### src/rtl/clock_phase_gen.sv
// Parametrised N-phase machine clock generator with K programmable strobe windows,
// a wait-state hold in one phase, a start-up delay after reset and a machine-cycle counter.
// Optional single-step support is compiled in with `define CLKGEN_STEP_EN.
module clock_phase_gen #(
  parameter int unsigned        NPHASE     = 10,
  parameter int unsigned        NSTRB      = 5,
  parameter int unsigned        PW         = 4,
  parameter int unsigned        START_DLY  = 2,
  parameter int unsigned        WAIT_PHASE = 3,
  parameter logic [NSTRB-1:0]   STRB_IDLE  = {NSTRB{1'b1}},
  parameter int unsigned        CW         = 16
) (
  input  logic                  xtal_in,
  input  logic                  init_n,
  input  logic                  wait_req,
`ifdef CLKGEN_STEP_EN
  input  logic                  step_mode,
  input  logic                  step,
`endif
  input  logic [NSTRB*PW-1:0]   strb_set,
  input  logic [NSTRB*PW-1:0]   strb_clr,
  output logic [NPHASE-1:0]     tn,
  output logic [PW-1:0]         phase,
  output logic [NSTRB-1:0]      strb,
  output logic                  cyc_start,
  output logic [CW-1:0]         cyc_cnt,
  output logic                  waiting
);

  localparam int unsigned SW = 4;
  localparam logic [PW-1:0] PH_IDLE  = PW'(0);
  localparam logic [PW-1:0] PH_FIRST = PW'(1);
  localparam logic [PW-1:0] PH_LAST  = PW'(NPHASE);
  localparam logic [PW-1:0] PH_WAIT  = PW'(WAIT_PHASE);
  localparam logic [SW-1:0] DLY_INIT = SW'(START_DLY);

  logic [SW-1:0]     dly_cnt;
  logic [SW-1:0]     dly_cnt_nxt;
  logic [PW-1:0]     phase_nxt;
  logic              advance;
  logic              hold;
  logic              step_ok;

  logic [NPHASE-1:0] tn_nxt;
  logic [NSTRB-1:0]  strb_nxt;
  logic              cyc_start_nxt;
  logic [CW-1:0]     cyc_cnt_nxt;
  logic              waiting_nxt;

`ifdef CLKGEN_STEP_EN
  logic [2:0] step_sync;

  // Two-flop synchroniser plus one extra stage for rising-edge detection of step
  always_ff @(posedge xtal_in or negedge init_n) begin
    if (!init_n) step_sync <= 3'b000;
    else         step_sync <= {step_sync[1:0], step};
  end

  assign step_ok = !step_mode || (step_sync[1] && !step_sync[2]);
`else
  assign step_ok = 1'b1;
`endif

  // Sequencer state register: phase index and start-up delay counter
  always_ff @(posedge xtal_in or negedge init_n) begin
    if (!init_n) begin
      phase   <= PH_IDLE;
      dly_cnt <= DLY_INIT;
    end else begin
      phase   <= phase_nxt;
      dly_cnt <= dly_cnt_nxt;
    end
  end

  // Next-state: leave idle after the start-up delay, advance each edge unless held in the wait phase
  always_comb begin
    phase_nxt   = phase;
    dly_cnt_nxt = dly_cnt;
    advance     = 1'b0;
    hold        = 1'b0;
    if (phase == PH_IDLE) begin
      if (dly_cnt != SW'(0)) begin
        dly_cnt_nxt = dly_cnt - SW'(1);
      end else if (step_ok) begin
        advance   = 1'b1;
        phase_nxt = PH_FIRST;
      end
    end else if (phase == PH_WAIT && wait_req) begin
      hold = 1'b1;
    end else if (step_ok) begin
      advance   = 1'b1;
      phase_nxt = (phase == PH_LAST) ? PH_FIRST : phase + PW'(1);
    end
  end

  // Output next-values: phase decode, strobe set/clear on phase change, cycle bookkeeping
  always_comb begin
    tn_nxt        = '1;
    strb_nxt      = strb;
    cyc_start_nxt = advance && (phase_nxt == PH_FIRST);
    cyc_cnt_nxt   = cyc_cnt;
    waiting_nxt   = hold;
    for (int p = 0; p < int'(NPHASE); p++) begin
      tn_nxt[p] = (phase_nxt != PW'(p + 1));
    end
    if (advance) begin
      if (phase == PH_LAST) cyc_cnt_nxt = cyc_cnt + CW'(1);
      // clear wins over set so set==clr leaves the strobe idle
      for (int k = 0; k < int'(NSTRB); k++) begin
        if (phase_nxt == strb_clr[k*PW +: PW])      strb_nxt[k] = STRB_IDLE[k];
        else if (phase_nxt == strb_set[k*PW +: PW]) strb_nxt[k] = ~STRB_IDLE[k];
      end
    end
  end

  // Output registers, all updated on the same edge as phase
  always_ff @(posedge xtal_in or negedge init_n) begin
    if (!init_n) begin
      tn        <= '1;
      strb      <= STRB_IDLE;
      cyc_start <= 1'b0;
      cyc_cnt   <= '0;
      waiting   <= 1'b0;
    end else begin
      tn        <= tn_nxt;
      strb      <= strb_nxt;
      cyc_start <= cyc_start_nxt;
      cyc_cnt   <= cyc_cnt_nxt;
      waiting   <= waiting_nxt;
    end
  end

endmodule

### config.mk
export PLATFORM = ihp-sg13g2
export DESIGN_NAME = clock_phase_gen
export DESIGN_NICKNAME = d
export VERILOG_FILES = /design/src/rtl/clock_phase_gen.sv
export SDC_FILE = /design/constraint.sdc
export NUM_CORES = 1
export LEC_CHECK = 0
export BUFFER_PORTS_ARGS = -buffer_cell sg13g2_buf_2
export CELL_PAD_IN_SITES_DETAIL_PLACEMENT = 1
export CELL_PAD_IN_SITES_GLOBAL_PLACEMENT = 1
export CORE_MARGIN = 20
export CORE_UTILIZATION = 44
export CTS_BUF_LIST = sg13g2_buf_8 sg13g2_buf_16
export CTS_CLUSTER_DIAMETER = 100
export CTS_CLUSTER_SIZE = 5
export DETAILED_ROUTE_END_ITERATION = 8
export PLACE_DENSITY_LB_ADDON = 0.2
export SLEW_MARGIN = 5
export SYNTH_ARGS = -nofsm -noshare
export SYNTH_HDL_FRONTEND = slang
export SYNTH_SLANG_ARGS = --single-unit
### constraint.sdc
create_clock -name xtal_in -period 3.6 [get_ports xtal_in]
set_input_delay 0.54 -clock xtal_in [delete_from_list [all_inputs] [get_ports xtal_in]]
set_output_delay 0.54 -clock xtal_in [all_outputs]
set_load 0.005 [all_outputs]
## Yosys cells after proc, flatten, opt, wreduce, memory -nomap -nowiden

Cells that the tools add are included.

- Input bits: 43
- Logic and storage cells: 72
- Bits in read-only memories: 0
- Register bits after elaboration: 41
- Output and inout port bits: 37
- Latch bits: 0
- Memories kept: 0
- Bits in writable memories: 0

- Add/sub/neg operators: 3
- Shifts and indexed selects: 0
- Equal/unequal tests: 23
- Bitwise operators: 0
- Multipliers: 0
- Divide/modulo/power cells: 0
- Reductions and logical operators: 16
- Muxes and demuxes: 19
- Magnitude comparators: 0

Operator list:

| kind | count |
|---|---|
| $eq 4x4->1 | 10 |
| $add 16x1->16 const B | 1 |
| $mux 4 | 4 |
| $ne 4x3->1 const B | 4 |
| $mux 1 | 15 |
| $reduce_and 2->1 | 7 |
| $ne 4x4->1 const B | 3 |
| $reduce_bool 2->1 | 5 |
| $ne 4x2->1 const B | 2 |
| $add 4x1->4 const B | 1 |
| $eq 4x1->1 const B | 1 |
| $eq 4x2->1 const B | 1 |
| $eq 4x4->1 const B | 1 |
| $logic_not 4->1 | 1 |
| $ne 4x1->1 const B | 1 |
| $reduce_bool 4->1 | 1 |
| $sub 4x1->4 const B | 1 |
| $logic_and 1x1->1 | 2 |

## Logic depth before layout (Yosys ltp)

Gate-level depths: netlist (run 1).

- Depth in word-level cells: 7
- Gate-level depth with buffers: 9
- Mapped depth without buffers: 6

## Worst setup path after synthesis (run 1)

Ideal clock, no wire load.

- Path kind: register to register
- Start: reg phase[3]
- End: reg cyc_cnt[10]
- Path slack: 2176 ps
- Required time: 3477 ps
- Clock period less this slack: 1424 ps
- Path buffers: 1
- Library setup time: 123 ps
- Arrival: 1301 ps
- Cell stages (with the launch flop): 8
- Cells stage by stage: dfrbpq_1 > nor2b_2 > and4_2 > and4_1 > buf_4 > and3_2 > nand4_1 > xnor2_1

- Longest elaborated chain between the ends: 5
- Elaborated cells on any way between the ends: 7
- Classes of those cells: eq/ne: 2; mux: 2; reduce/logical: 3

RTL lines:

| element | line | source |
|---|---|---|
| start: declaration | 23 | `output logic [PW-1:0] phase,` |
| start signal: assignment | 70 | `phase <= phase_nxt;` |
| $eq 4x2->1 | 88 | `end else if (phase == PH_WAIT && wait_req) begin` |
| $logic_and 1x1->1 | 88 |  |
| $mux 1 | 88 |  |
| $mux 1 | 81 | `if (phase == PH_IDLE) begin` |
| $reduce_and 2->1 (no line) (*) | - |  |
| end signal: assignment | 128 | `cyc_cnt <= cyc_cnt_nxt;` |
| end: declaration | 26 | `output logic [CW-1:0] cyc_cnt,` |

Every way passes the cells marked *; elsewhere a longest branch is shown, timed or not.
A chain may end at the register's enable or synchronous reset.

## Worst setup path in the final report (run 1)

- Start: reg phase[0]
- End: reg strb[4]

- Longest elaborated chain between the ends: 7
- Elaborated cells on any way between the ends: 16
- Classes of those cells: add/sub: 1; eq/ne: 4; mux: 7; reduce/logical: 4

RTL lines:

| element | line | source |
|---|---|---|
| $add 4x1->4 (tied with other cells) | 92 | `phase_nxt = (phase == PH_LAST) ? PH_FIRST : phase + PW'(1);` |
| $mux 4 / $logic_and 1x1->1 (equally long branches) | 92, 88 |  |
| $mux 4 | 88 |  |
| $mux 4 | 81 |  |
| $eq 4x4->1 (on tied branches) | 110, 111 |  |
| $reduce_bool 2->1 (no line) | - |  |
| $reduce_and 2->1 (no line) | - |  |
| end signal: assignment | 126 | `strb <= strb_nxt;` |
| end: declaration | 24 | `output logic [NSTRB-1:0] strb,` |

Several ways; a longest one is shown, not always the timed one.

==> metrics, run 1 <==
Total Nets Final 409; grt ovf 0; Filler Cell Count 644; critical path, cell by cell buf_1 -> buf_1 -> inv_1 -> o21ai_1 -> a21o_1 -> buf_1 -> xnor2_1 -> nand4_1 -> a22oi_1; CTS tree done; crit path DAT 1830 ps; Sw Ratio 0.3129; Crit path buffers/inverters 4; DRC 0; XOR/XNOR Fraction of Synth Area 0.1583; Final Setup Violations 0; I/O pin cnt 80; via count 2,139; cell mode on critical path buf_1; compound-gate portion of the synthesized area 0.09435; ranking of synthesized cells by area dfrbpq_1 (46%), xnor2_1 (8.9%), xor2_1 (6.9%); drt first pass iters 4; Worst Hold Depth 1; mapped cell area 0.004402 mm2; Final Slew Violations 0; CP Launch Type register; Max VDD drop 0.002176 V; most frequent cell after synthesis dfrbpq_1; most frequently used flop master after synthesis dfrbpq_1; Setup CP Type register to register; Die Y 140.0 um; DP Wirelength 8.191 mm; Comb pwr share 0.392; RSZ-0062 raised after global routing false; Peak Freq 559.4 MHz; CTS clk-pin slew, worst paths 30 ps; crit-path max FO 7; Mean Syn Cell Area 16.24 um2; Routed wire per std cell 27.25 um; gpl congestion 0.5420; full die area 0.01961 mm2; cts repair resizes 0; Register-to-Register Path Depth 9; final WL 10.11 mm; skew final 2.594 ps; clock network power share 0.169; commonest cells in the netlist dfrbpq_1 (41), xnor2_1 (27), nand2_1 (23); max_slew headroom 0.8167; Clock Latency Late Sink 170 ps; gr usage total 0.07099; Mapped Nets 314; Final Critical Period 1788 ps; Synth cell types 32; Initial DRC Count 122; period utilization 0.4965; Final Hold Viols 0; area occupied by multi-input gates 0.002132 mm2; PwrDens 350.0 mW/mm2; Cell Rows 25; worst hold path class register to register; Max H-tree Level 3; Critical Path Slowest Stage Cell a21o_1; sequential share of power 0.439; largest family of logic cells by synthesized area simple AND/OR/NAND/NOR gates; register area 0.002009 mm2; # diodes 0; pins over their fanout limit 0; status complete, no violations; post-DR vias/cell 5.765; initial antenna violation count 0; CP max stage delay 250 ps; worst-margin pin slew 459.5 ps; max cap viols 0; Simple-Gate Fraction of Synth Area 0.2234; Die Width 140.0 um; input/output buffers 79; largest net degree at the start of global routing 9; Initial Utilization 0.4665; #FFs+latches synth 41; setup TNS 0 ps; vias in the first global route 2,255; crit end category register; number of cells on the critical path 9; clock sinks 41; DP Cell Count 355; mux share of post-synthesis cell area 0.008244; Core ar. 0.009435 mm2; post-route ant nets 0; internal power 1287 uW; Ys Warns 1; gate count of the mapped netlist 271; register area share after synthesis 0.4563; first-pass GRT wire length 15.21 mm; clock buffers created by TritonCTS 9; # Taps 0; CP top delay family buffers and inverters; clock buffer depth 2; area delta synth->final 21.64%; CP required 3650 ps; Hold-fix buffers, CTS 0; post-CTS setup buffers 0; share of layout cells above drive strength 1 0.2507; area leader, netlist dfrbpq_1; Root Driver buf_8; Layout Cells excl Fill 371; Psw 586.4 uW; area share of the largest cell type after synthesis 0.4563; static leakage 0.2504 uW
## registers in the layout, summed over array words and instances, names as in the netlist
| name | count |
|---|---|
| cyc_cnt | 16 |
| tn | 10 |
| strb | 5 |
| dly_cnt | 4 |
| phase | 4 |
| cyc_start | 1 |
| waiting | 1 |
## worst register-to-register path: cells and delay by family (launching register included)
family	cells	stage delay, ps
AOI/OAI and AO/OA	3	470
xor gates and xnor gates	1	140
buffers and inverters	4	660
DFF	1	220
and+or+nand+nor	1	170
## power groups by stage
stage          logic, uW  clock network [uW]  registers [uW]
5_1_grt              813                 339             831
3_5_place_dp         736                   0             826
4_1_cts              740                 322             822
2_1_floorplan        528                   0             815
6_report             735                 317             822
3_3_place_gp         723                   0             824
## placed cells by master, fill, tap and decap left out, drive strengths merged, types with 7 or more instances in the layout
master and count:
inv 27, xnor2 27, nor2 15, dfrbpq 41, buf 107, xor2 21, o21ai 20, nand2b 12
and2 7, nand2 24, a21oi 7
## cells by family (layout without fill, tap and decap cells)
group / after synthesis / after routing
AOI/OAI and AO/OA: 41 / 41
muxes: 2 / 2
xor gates and xnor gates: 48 / 48
and+or+nand+nor: 105 / 105
buffers and inverters: 34 / 134
DFF: 41 / 41
## path summary, 6_finish.rpt
kind	startpoint	endpoint	slack (ps)
min in group asynchronous	init_n	tn[3]$_DFF_PN1_	580
min	dly_cnt[3]$_DFFE_PN0P_	dly_cnt[3]$_DFFE_PN0P_	290
max	phase[0]$_DFF_PN0_	strb[4]$_DFFE_PN1P_	1810
max in group asynchronous	init_n	dly_cnt[3]$_DFFE_PN0P_	2080
min reg2reg	dly_cnt[3]$_DFFE_PN0P_	dly_cnt[3]$_DFFE_PN0P_	290
max reg2reg	phase[0]$_DFF_PN0_	strb[4]$_DFFE_PN1P_	1810
## cell type report
cell class | instances | share of cell area
multi-input combinational | 196 | 0.3982
inverter | 20 | 0.02033
clock buffer | 9 | 0.03965
clock inverter | 7 | 0.007116
timing repair buffer | 98 | 0.1596
sequential | 41 | 0.3751
## stage by stage
step / hold slack (ps) / worst slack (ps) / total power (uW) / instance area, um2 / utilization
3_3_place_gp: 271.9 / 1845 / 1547 / 5104 / 0.5410
4_1_cts: 289.9 / 1808 / 1884 / 5354 / 0.5675
3_5_place_dp: 280.1 / 1814 / 1562 / 5104 / 0.5410
5_1_grt: 302.8 / 1657 / 1982 / 5354 / 0.5675
2_1_floorplan: 267.1 / 2176 / 1343 / 4402 / -
6_report: 286.1 / 1812 / 1874 / 5354 / 0.5675
## metal layers
layer	up-vias	share of wire	wire length, um	track usage
Metal1	1133	-	-	-
Metal2	978	0.53	5350	0.1781
Metal3	28	0.46	4654	0.1138
Metal4	0	0.010	103	0
Metal5	-	0	0	0
No activity file was read; power rests on OpenSTA's default activity.
==> run 2, diff against run 1 <==
--- a/config.mk
+++ b/config.mk
@@ -9,7 +9,7 @@
 export CELL_PAD_IN_SITES_DETAIL_PLACEMENT = 1
 export CELL_PAD_IN_SITES_GLOBAL_PLACEMENT = 1
 export CORE_MARGIN = 20
-export CORE_UTILIZATION = 44
+export CORE_UTILIZATION = 37
 export CTS_BUF_LIST = sg13g2_buf_8 sg13g2_buf_16
 export CTS_CLUSTER_DIAMETER = 100
 export CTS_CLUSTER_SIZE = 5
==> constraint.sdc (replaced) <==
create_clock -name xtal_in -period 1.6 [get_ports xtal_in]
set_input_delay 0.24 -clock xtal_in [delete_from_list [all_inputs] [get_ports xtal_in]]
set_output_delay 0.24 -clock xtal_in [all_outputs]
set_load 0.005 [all_outputs]
==> run 2 against run 1 <==
Compared with the run above: clock-buffer cell count unchanged; routed wire length increased by 2.1%; cell count increased by 5.4%; critical path depth decreased by 3; clock skew about the same; clock power increased by 120%; critical endpoint is now cyc_cnt[10]$_DFFE_PN0P_; worst hold slack got worse by 39 ps; largest power group unchanged; sequential power increased by 130%; non-clock buffer count increased by 20; sequential cell count unchanged.
==> metrics, run 2 (synthesized netlist as in run 1, its figures left out) <==
number of flip-flops in the largest register 16 (unchanged); crit path DAT 1520 ps (was 1830 ps); Max H-tree Level 3 (unchanged); # diodes 0 (unchanged); DRC 0 (unchanged); via count 2,233 (was 2,139); commonest non-fill, non-tap cell in the layout buf_2 (unchanged); max_slew headroom 0.8904 (was 0.8167); Largest regs cyc_cnt (16), tn (10), strb (5) (unchanged); period utilization 0.9165 (was 0.4965); CTS clk-pin slew, worst paths 30 ps (about the same); grt ovf 0 (unchanged); worst hold path class primary input to async pin (was register to register); Setup CP Type register to register (unchanged); post-layout util 0.4825 (was 0.5675); skew final 2.520 ps (was 2.594 ps); Die Y 149.1 um (was 140.0 um); Initial DRC Count 83 (was 122); static leakage 0.3632 uW (was 0.2504 uW); Peak Freq 681.9 MHz (was 559.4 MHz); drt first pass iters 4 (unchanged); area delta synth->final 25.84% (was 21.64%); first-pass GRT wire length 15.72 mm (was 15.21 mm); final WL 10.32 mm (was 10.11 mm); share of layout cells above drive strength 1 0.2583 (was 0.2507); Final Setup Violations 0 (unchanged); Metal4 routed wirelength 207 um (was 103 um); setup TNS 0 ps (unchanged); Total Nets Final 429 (was 409); Core ar. 0.01148 mm2 (was 0.009435 mm2); Root Driver buf_8 (unchanged); CP required 1650 ps (was 3650 ps); initial antenna violation count 0 (unchanged); clock buffers created by TritonCTS 9 (unchanged); PwrDens 792.9 mW/mm2 (was 350.0 mW/mm2); max cap viols 0 (unchanged); Clock Latency Late Sink 170 ps (about the same); Final Slew Violations 0 (unchanged); RSZ-0062 raised after global routing false (unchanged); most frequent cells in the layout buf_2 (83), dfrbpq_1 (41), buf_1 (32), inv_1 (27), xnor2_1 (27) (was buf_2 (79), dfrbpq_1 (41), inv_1 (27), xnor2_1 (27), nand2_1 (23)); Max VDD drop 0.01386 V (was 0.002176 V); Layout Cells excl Fill 391 (was 371); gpl congestion 0.5743 (was 0.5420); Final Critical Period 1466 ps (was 1788 ps); crit end category register (unchanged); dpl cell area 0.005180 mm2 (was 0.005104 mm2); vias in the first global route 2,414 (was 2,255); I/O pin cnt 80 (unchanged); WL Metal3 4.903 mm (was 4.654 mm); # Taps 0 (unchanged); CTS tree done (unchanged); crit-path max FO 8 (was 7); input/output buffers 79 (unchanged); pins over their fanout limit 0 (unchanged); largest register by flop count cyc_cnt (unchanged); post-DR vias/cell 5.711 (was 5.765); clock sinks 41 (unchanged); worst-margin pin slew 274.7 ps (was 459.5 ps); DP Wirelength 8.347 mm (was 8.191 mm); Die Width 149.1 um (was 140.0 um); Routed wire per std cell 26.39 um (was 27.25 um); Final Hold Viols 0 (unchanged); DP Cell Count 364 (was 355); full die area 0.02222 mm2 (was 0.01961 mm2); clock buffer depth 2 (unchanged); CP Launch Type register (unchanged); post-route ant nets 0 (unchanged); Cell Rows 28 (was 25); Initial Utilization 0.3834 (was 0.4665); status complete, no violations (unchanged); gr usage total 0.06434 (was 0.07099); largest net degree at the start of global routing 9 (unchanged); wire length on Metal2 5.204 mm (was 5.350 mm); post-route cell area 0.005539 mm2 (was 0.005354 mm2)
-- run 2: path summary, 6_finish.rpt --
kind                                         startpoint                 endpoint  slack [ps]  cells past startpoint
worst max-delay path                 phase[1]$_DFF_PN0_  cyc_cnt[10]$_DFFE_PN0P_         130                      6
worst min-delay path                             init_n   cyc_cnt[9]$_DFFE_PN0P_         250                      1
worst max register to register       phase[1]$_DFF_PN0_  cyc_cnt[10]$_DFFE_PN0P_         130                      6
worst min register to register  cyc_cnt[15]$_DFFE_PN0P_  cyc_cnt[15]$_DFFE_PN0P_         280                      1
max in group asynchronous                        init_n          tn[9]$_DFF_PN1_         910                      3
min in group xtal_in            cyc_cnt[15]$_DFFE_PN0P_  cyc_cnt[15]$_DFFE_PN0P_         280                      1
-- run 2: critical path, cell delays in order, from the launching register on --
cell and delay [ps]:
dfrbpq_1 250, nor2b_2 170, and4_2 230, and4_1 250, and3_2 200, nand4_1 150, xnor2_1 110
-- run 2: layout make-up --
cell class,instances,area [um2]
fillers,820,5942
multi-input cells,196,2134
flip-flops and latches,41,2009
repair buffers,118,1038
clock buffers,9,212.3
inverters,20,108.9
clock inverters,7,38.10
-- run 2: what timing repair did --
action,4_1_cts,5_1_grt
gates resized for setup,0,2
endpoints found under the setup margin,0,6
setup buffers,0,11
hold buffers,0,0
-- run 2: stage by stage --
stage | total power (uW) | hold slack (ps) | worst slack, ps
5_1_grt | 4685 | 232.8 | 16.06
4_1_cts | 4290 | 235.9 | 93.73
3_5_place_dp | 3581 | 276.1 | 95.77
3_3_place_gp | 3547 | 269.8 | 93.85
6_report | 4392 | 246.6 | 133.6
2_1_floorplan | 3022 | 267.1 | 175.7
-- run 2: power breakdown --
part / switching (uW) / internal (uW)
Sequential: 116 / 1740
Clock: 272 / 426
Combinational: 965 / 872
-- run 2: routing by layer --
metal	share of wire	global-route usage
Metal2	0.50	0.1547
Metal4	0.020	0.0006338
Metal5	0.00039	0
Metal3	0.48	0.1075
==> run 3, diff against run 2 <==
--- a/config.mk
+++ b/config.mk
@@ -5,15 +5,15 @@
 export SDC_FILE = /design/constraint.sdc
 export NUM_CORES = 1
 export LEC_CHECK = 0
-export BUFFER_PORTS_ARGS = -buffer_cell sg13g2_buf_2
 export CELL_PAD_IN_SITES_DETAIL_PLACEMENT = 1
 export CELL_PAD_IN_SITES_GLOBAL_PLACEMENT = 1
 export CORE_MARGIN = 20
-export CORE_UTILIZATION = 37
+export CORE_UTILIZATION = 48
 export CTS_BUF_LIST = sg13g2_buf_8 sg13g2_buf_16
 export CTS_CLUSTER_DIAMETER = 100
 export CTS_CLUSTER_SIZE = 5
 export DETAILED_ROUTE_END_ITERATION = 8
+export DONT_BUFFER_PORTS = 1
 export PLACE_DENSITY_LB_ADDON = 0.2
 export SLEW_MARGIN = 5
 export SYNTH_ARGS = -nofsm -noshare
==> constraint.sdc (replaced) <==
create_clock -name xtal_in -period 1.59 [get_ports xtal_in]
set_input_delay 0.2385 -clock xtal_in [delete_from_list [all_inputs] [get_ports xtal_in]]
set_output_delay 0.2385 -clock xtal_in [all_outputs]
set_load 0.005 [all_outputs]
==> run 3 against run 2 <==
Compared with the run above: cell count shrank 23%; sequential share of layout area grew 6.2 points; clock power grew 2%; routed wire length shrank 5.8%.
==> metrics, run 3 (synthesized netlist as in run 1, its figures left out) <==
clock buffer depth 2 (unchanged); vias in the first global route 1,952 (was 2,414); largest register by flop count cyc_cnt (unchanged); CTS clk-pin slew, worst paths 30 ps (about the same); Largest regs cyc_cnt (16), tn (10), strb (5) (unchanged); Clock Latency Late Sink 170 ps (about the same); area delta synth->final 7.667% (was 25.84%); # diodes 0 (unchanged); largest net degree at the start of global routing 42 (was 9); DP Wirelength 7.569 mm (was 8.347 mm); Hold-fix buffers, CTS 0 (unchanged); worst hold path class primary input to async pin (unchanged); share of layout cells above drive strength 1 0.07333 (was 0.2583); Initial DRC Count 65 (was 83); pins over their fanout limit 0 (unchanged); CP Launch Type register (unchanged); clock sinks 41 (unchanged); final WL 9.724 mm (was 10.32 mm); Core ar. 0.008666 mm2 (was 0.01148 mm2); I/O pin cnt 80 (unchanged); gr usage total 0.07416 (was 0.06434); post-DR vias/cell 6.333 (was 5.711); post-route ant nets 0 (unchanged); Metal4 usage in global routing 0 (was 0.0006338); input/output buffers 0 (was 79); crit-path max FO 6 (was 8); number of flip-flops in the largest register 16 (unchanged); Die Y 135.8 um (was 149.1 um); internal power 2908 uW (was 3039 uW); Total Nets Final 338 (was 429); via count 1,900 (was 2,233); period utilization 0.9512 (was 0.9165); Peak Freq 661.2 MHz (was 681.9 MHz); static leakage 0.2428 uW (was 0.3632 uW); DP Cell Count 284 (was 364); gpl congestion 0.5560 (was 0.5743); Filler Cell Count 567 (was 820); Die Width 135.8 um (was 149.1 um); Root Driver buf_8 (unchanged); sequential share of power 0.448 (was 0.423); Psw 1301 uW (was 1353 uW); Setup CP Type register to register (unchanged); max_slew headroom 0.8944 (was 0.8904); Routed wire per std cell 32.41 um (was 26.39 um); status complete, no violations (unchanged); crit end category register (unchanged); initial antenna violation count 0 (unchanged); CP required 1640 ps (was 1650 ps); clock network power share 0.168 (was 0.159); first-pass GRT wire length 14.26 mm (was 15.72 mm); worst-margin pin slew 264.8 ps (was 274.7 ps); clock buffers created by TritonCTS 9 (unchanged); max cap viols 0 (unchanged); Layout Cells excl Fill 300 (was 391); Sw Ratio 0.3091 (was 0.3081); drt first pass iters 4 (unchanged); Initial Utilization 0.5080 (was 0.3834); Max H-tree Level 3 (unchanged); GRT busiest layer Metal2 (unchanged); most frequent cells in the layout dfrbpq_1 (40), inv_1 (27), xnor2_1 (27), nand2_1 (23), buf_1 (22) (was buf_2 (83), dfrbpq_1 (41), buf_1 (32), inv_1 (27), xnor2_1 (27)); PwrDens 888.1 mW/mm2 (was 792.9 mW/mm2); Final Slew Violations 0 (unchanged); Final Critical Period 1512 ps (was 1466 ps); # Taps 0 (unchanged); Max VDD drop 0.005042 V (was 0.01386 V); global routing usage on Metal3 0.1141 (was 0.1075); CTS tree done (unchanged); DRC 0 (unchanged); Final Setup Violations 0 (unchanged); skew final 4.704 ps (was 2.520 ps); Cell Rows 24 (was 28); crit path DAT 1560 ps (was 1520 ps); RSZ-0062 raised after global routing false (unchanged); full die area 0.01843 mm2 (was 0.02222 mm2); Final Hold Viols 0 (unchanged); Metal2 Use GR 0.1921 (was 0.1547); grt ovf 0 (unchanged); setup TNS 0 ps (unchanged); commonest non-fill, non-tap cell in the layout dfrbpq_1 (was buf_2); Comb pwr share 0.384 (was 0.418)
==> run 3: changes by cell type in the layout (fill, tap and decap cells not counted), sizes merged <==
| cell | delta |
|---|---|
| buf | -91 |
==> run 3: area by class of cell <==
cell class	instances	area, um2	share of cell area
timing repair buffer	27	234.1	0.04939
clock buffer	9	212.3	0.04479
clock inverter	7	38.10	0.008040
multi-input combinational	196	2136	0.4506
inverter	20	108.9	0.02297
sequential	41	2010	0.4242
==> run 3: through the flow <==
step	area (um2)	total power (uW)	setup WS [ps]	util	hold WS, ps
final	4739	4209	77.60	0.5469	163.5
after global routing	4739	4460	7.608	0.5469	168.0
after detailed placement	4483	3499	77.80	0.5174	283.9
after floorplan	4402	3041	165.7	-	267.1
after global placement	4483	3463	123.0	0.5174	278.0
after CTS	4734	4226	72.97	0.5463	176.5
==> run 3: what timing repair did <==
item,CTS,global route
setup endpoints to repair,0,3
setup buffers,0,0
gates resized for setup,0,3
==> run 3: metal layers <==
layer | wire [um] | vias up | part of all wire
Metal5 | 0 | - | 0
Metal1 | - | 995 | -
Metal4 | 142 | 0 | 0.015
Metal2 | 5370 | 877 | 0.55
Metal3 | 4211 | 28 | 0.43
==> run 3: final timing paths <==
kind | startpoint | endpoint | slack, ps | cells past startpoint
setup / recovery | phase[1]$_DFF_PN0_ | cyc_cnt[15]$_DFFE_PN0P_ | 80 | 6
hold / removal | init_n | strb[2]$_DFFE_PN1P_ | 160 | 0
setup reg to reg | phase[1]$_DFF_PN0_ | cyc_cnt[15]$_DFFE_PN0P_ | 80 | 6
hold reg to reg | dly_cnt[3]$_DFFE_PN0P_ | dly_cnt[3]$_DFFE_PN0P_ | 290 | 1
max in group asynchronous | init_n | tn[1]$_DFF_PN1_ | 1390 | 0
min in group xtal_in | strb_clr[3] | strb[0]$_DFFE_PN1P_ | 220 | 2
==> run 3: critical path, stage by stage, from the launching register on <==
cell and delay [ps]:
dfrbpq_1 230, nor2b_2 190, and4_2 240, and4_1 250, and4_1 220, nand3_1 130, xnor2_1 120
==> run 3: power by group through the flow <==
stage	Combinational, uW	Sequential, uW	Clock, uW
after global routing	1780	1910	769
after global placement	1570	1890	0
final	1610	1890	709
after floorplan	1200	1840	0
after detailed placement	1600	1890	0
after CTS	1610	1890	724
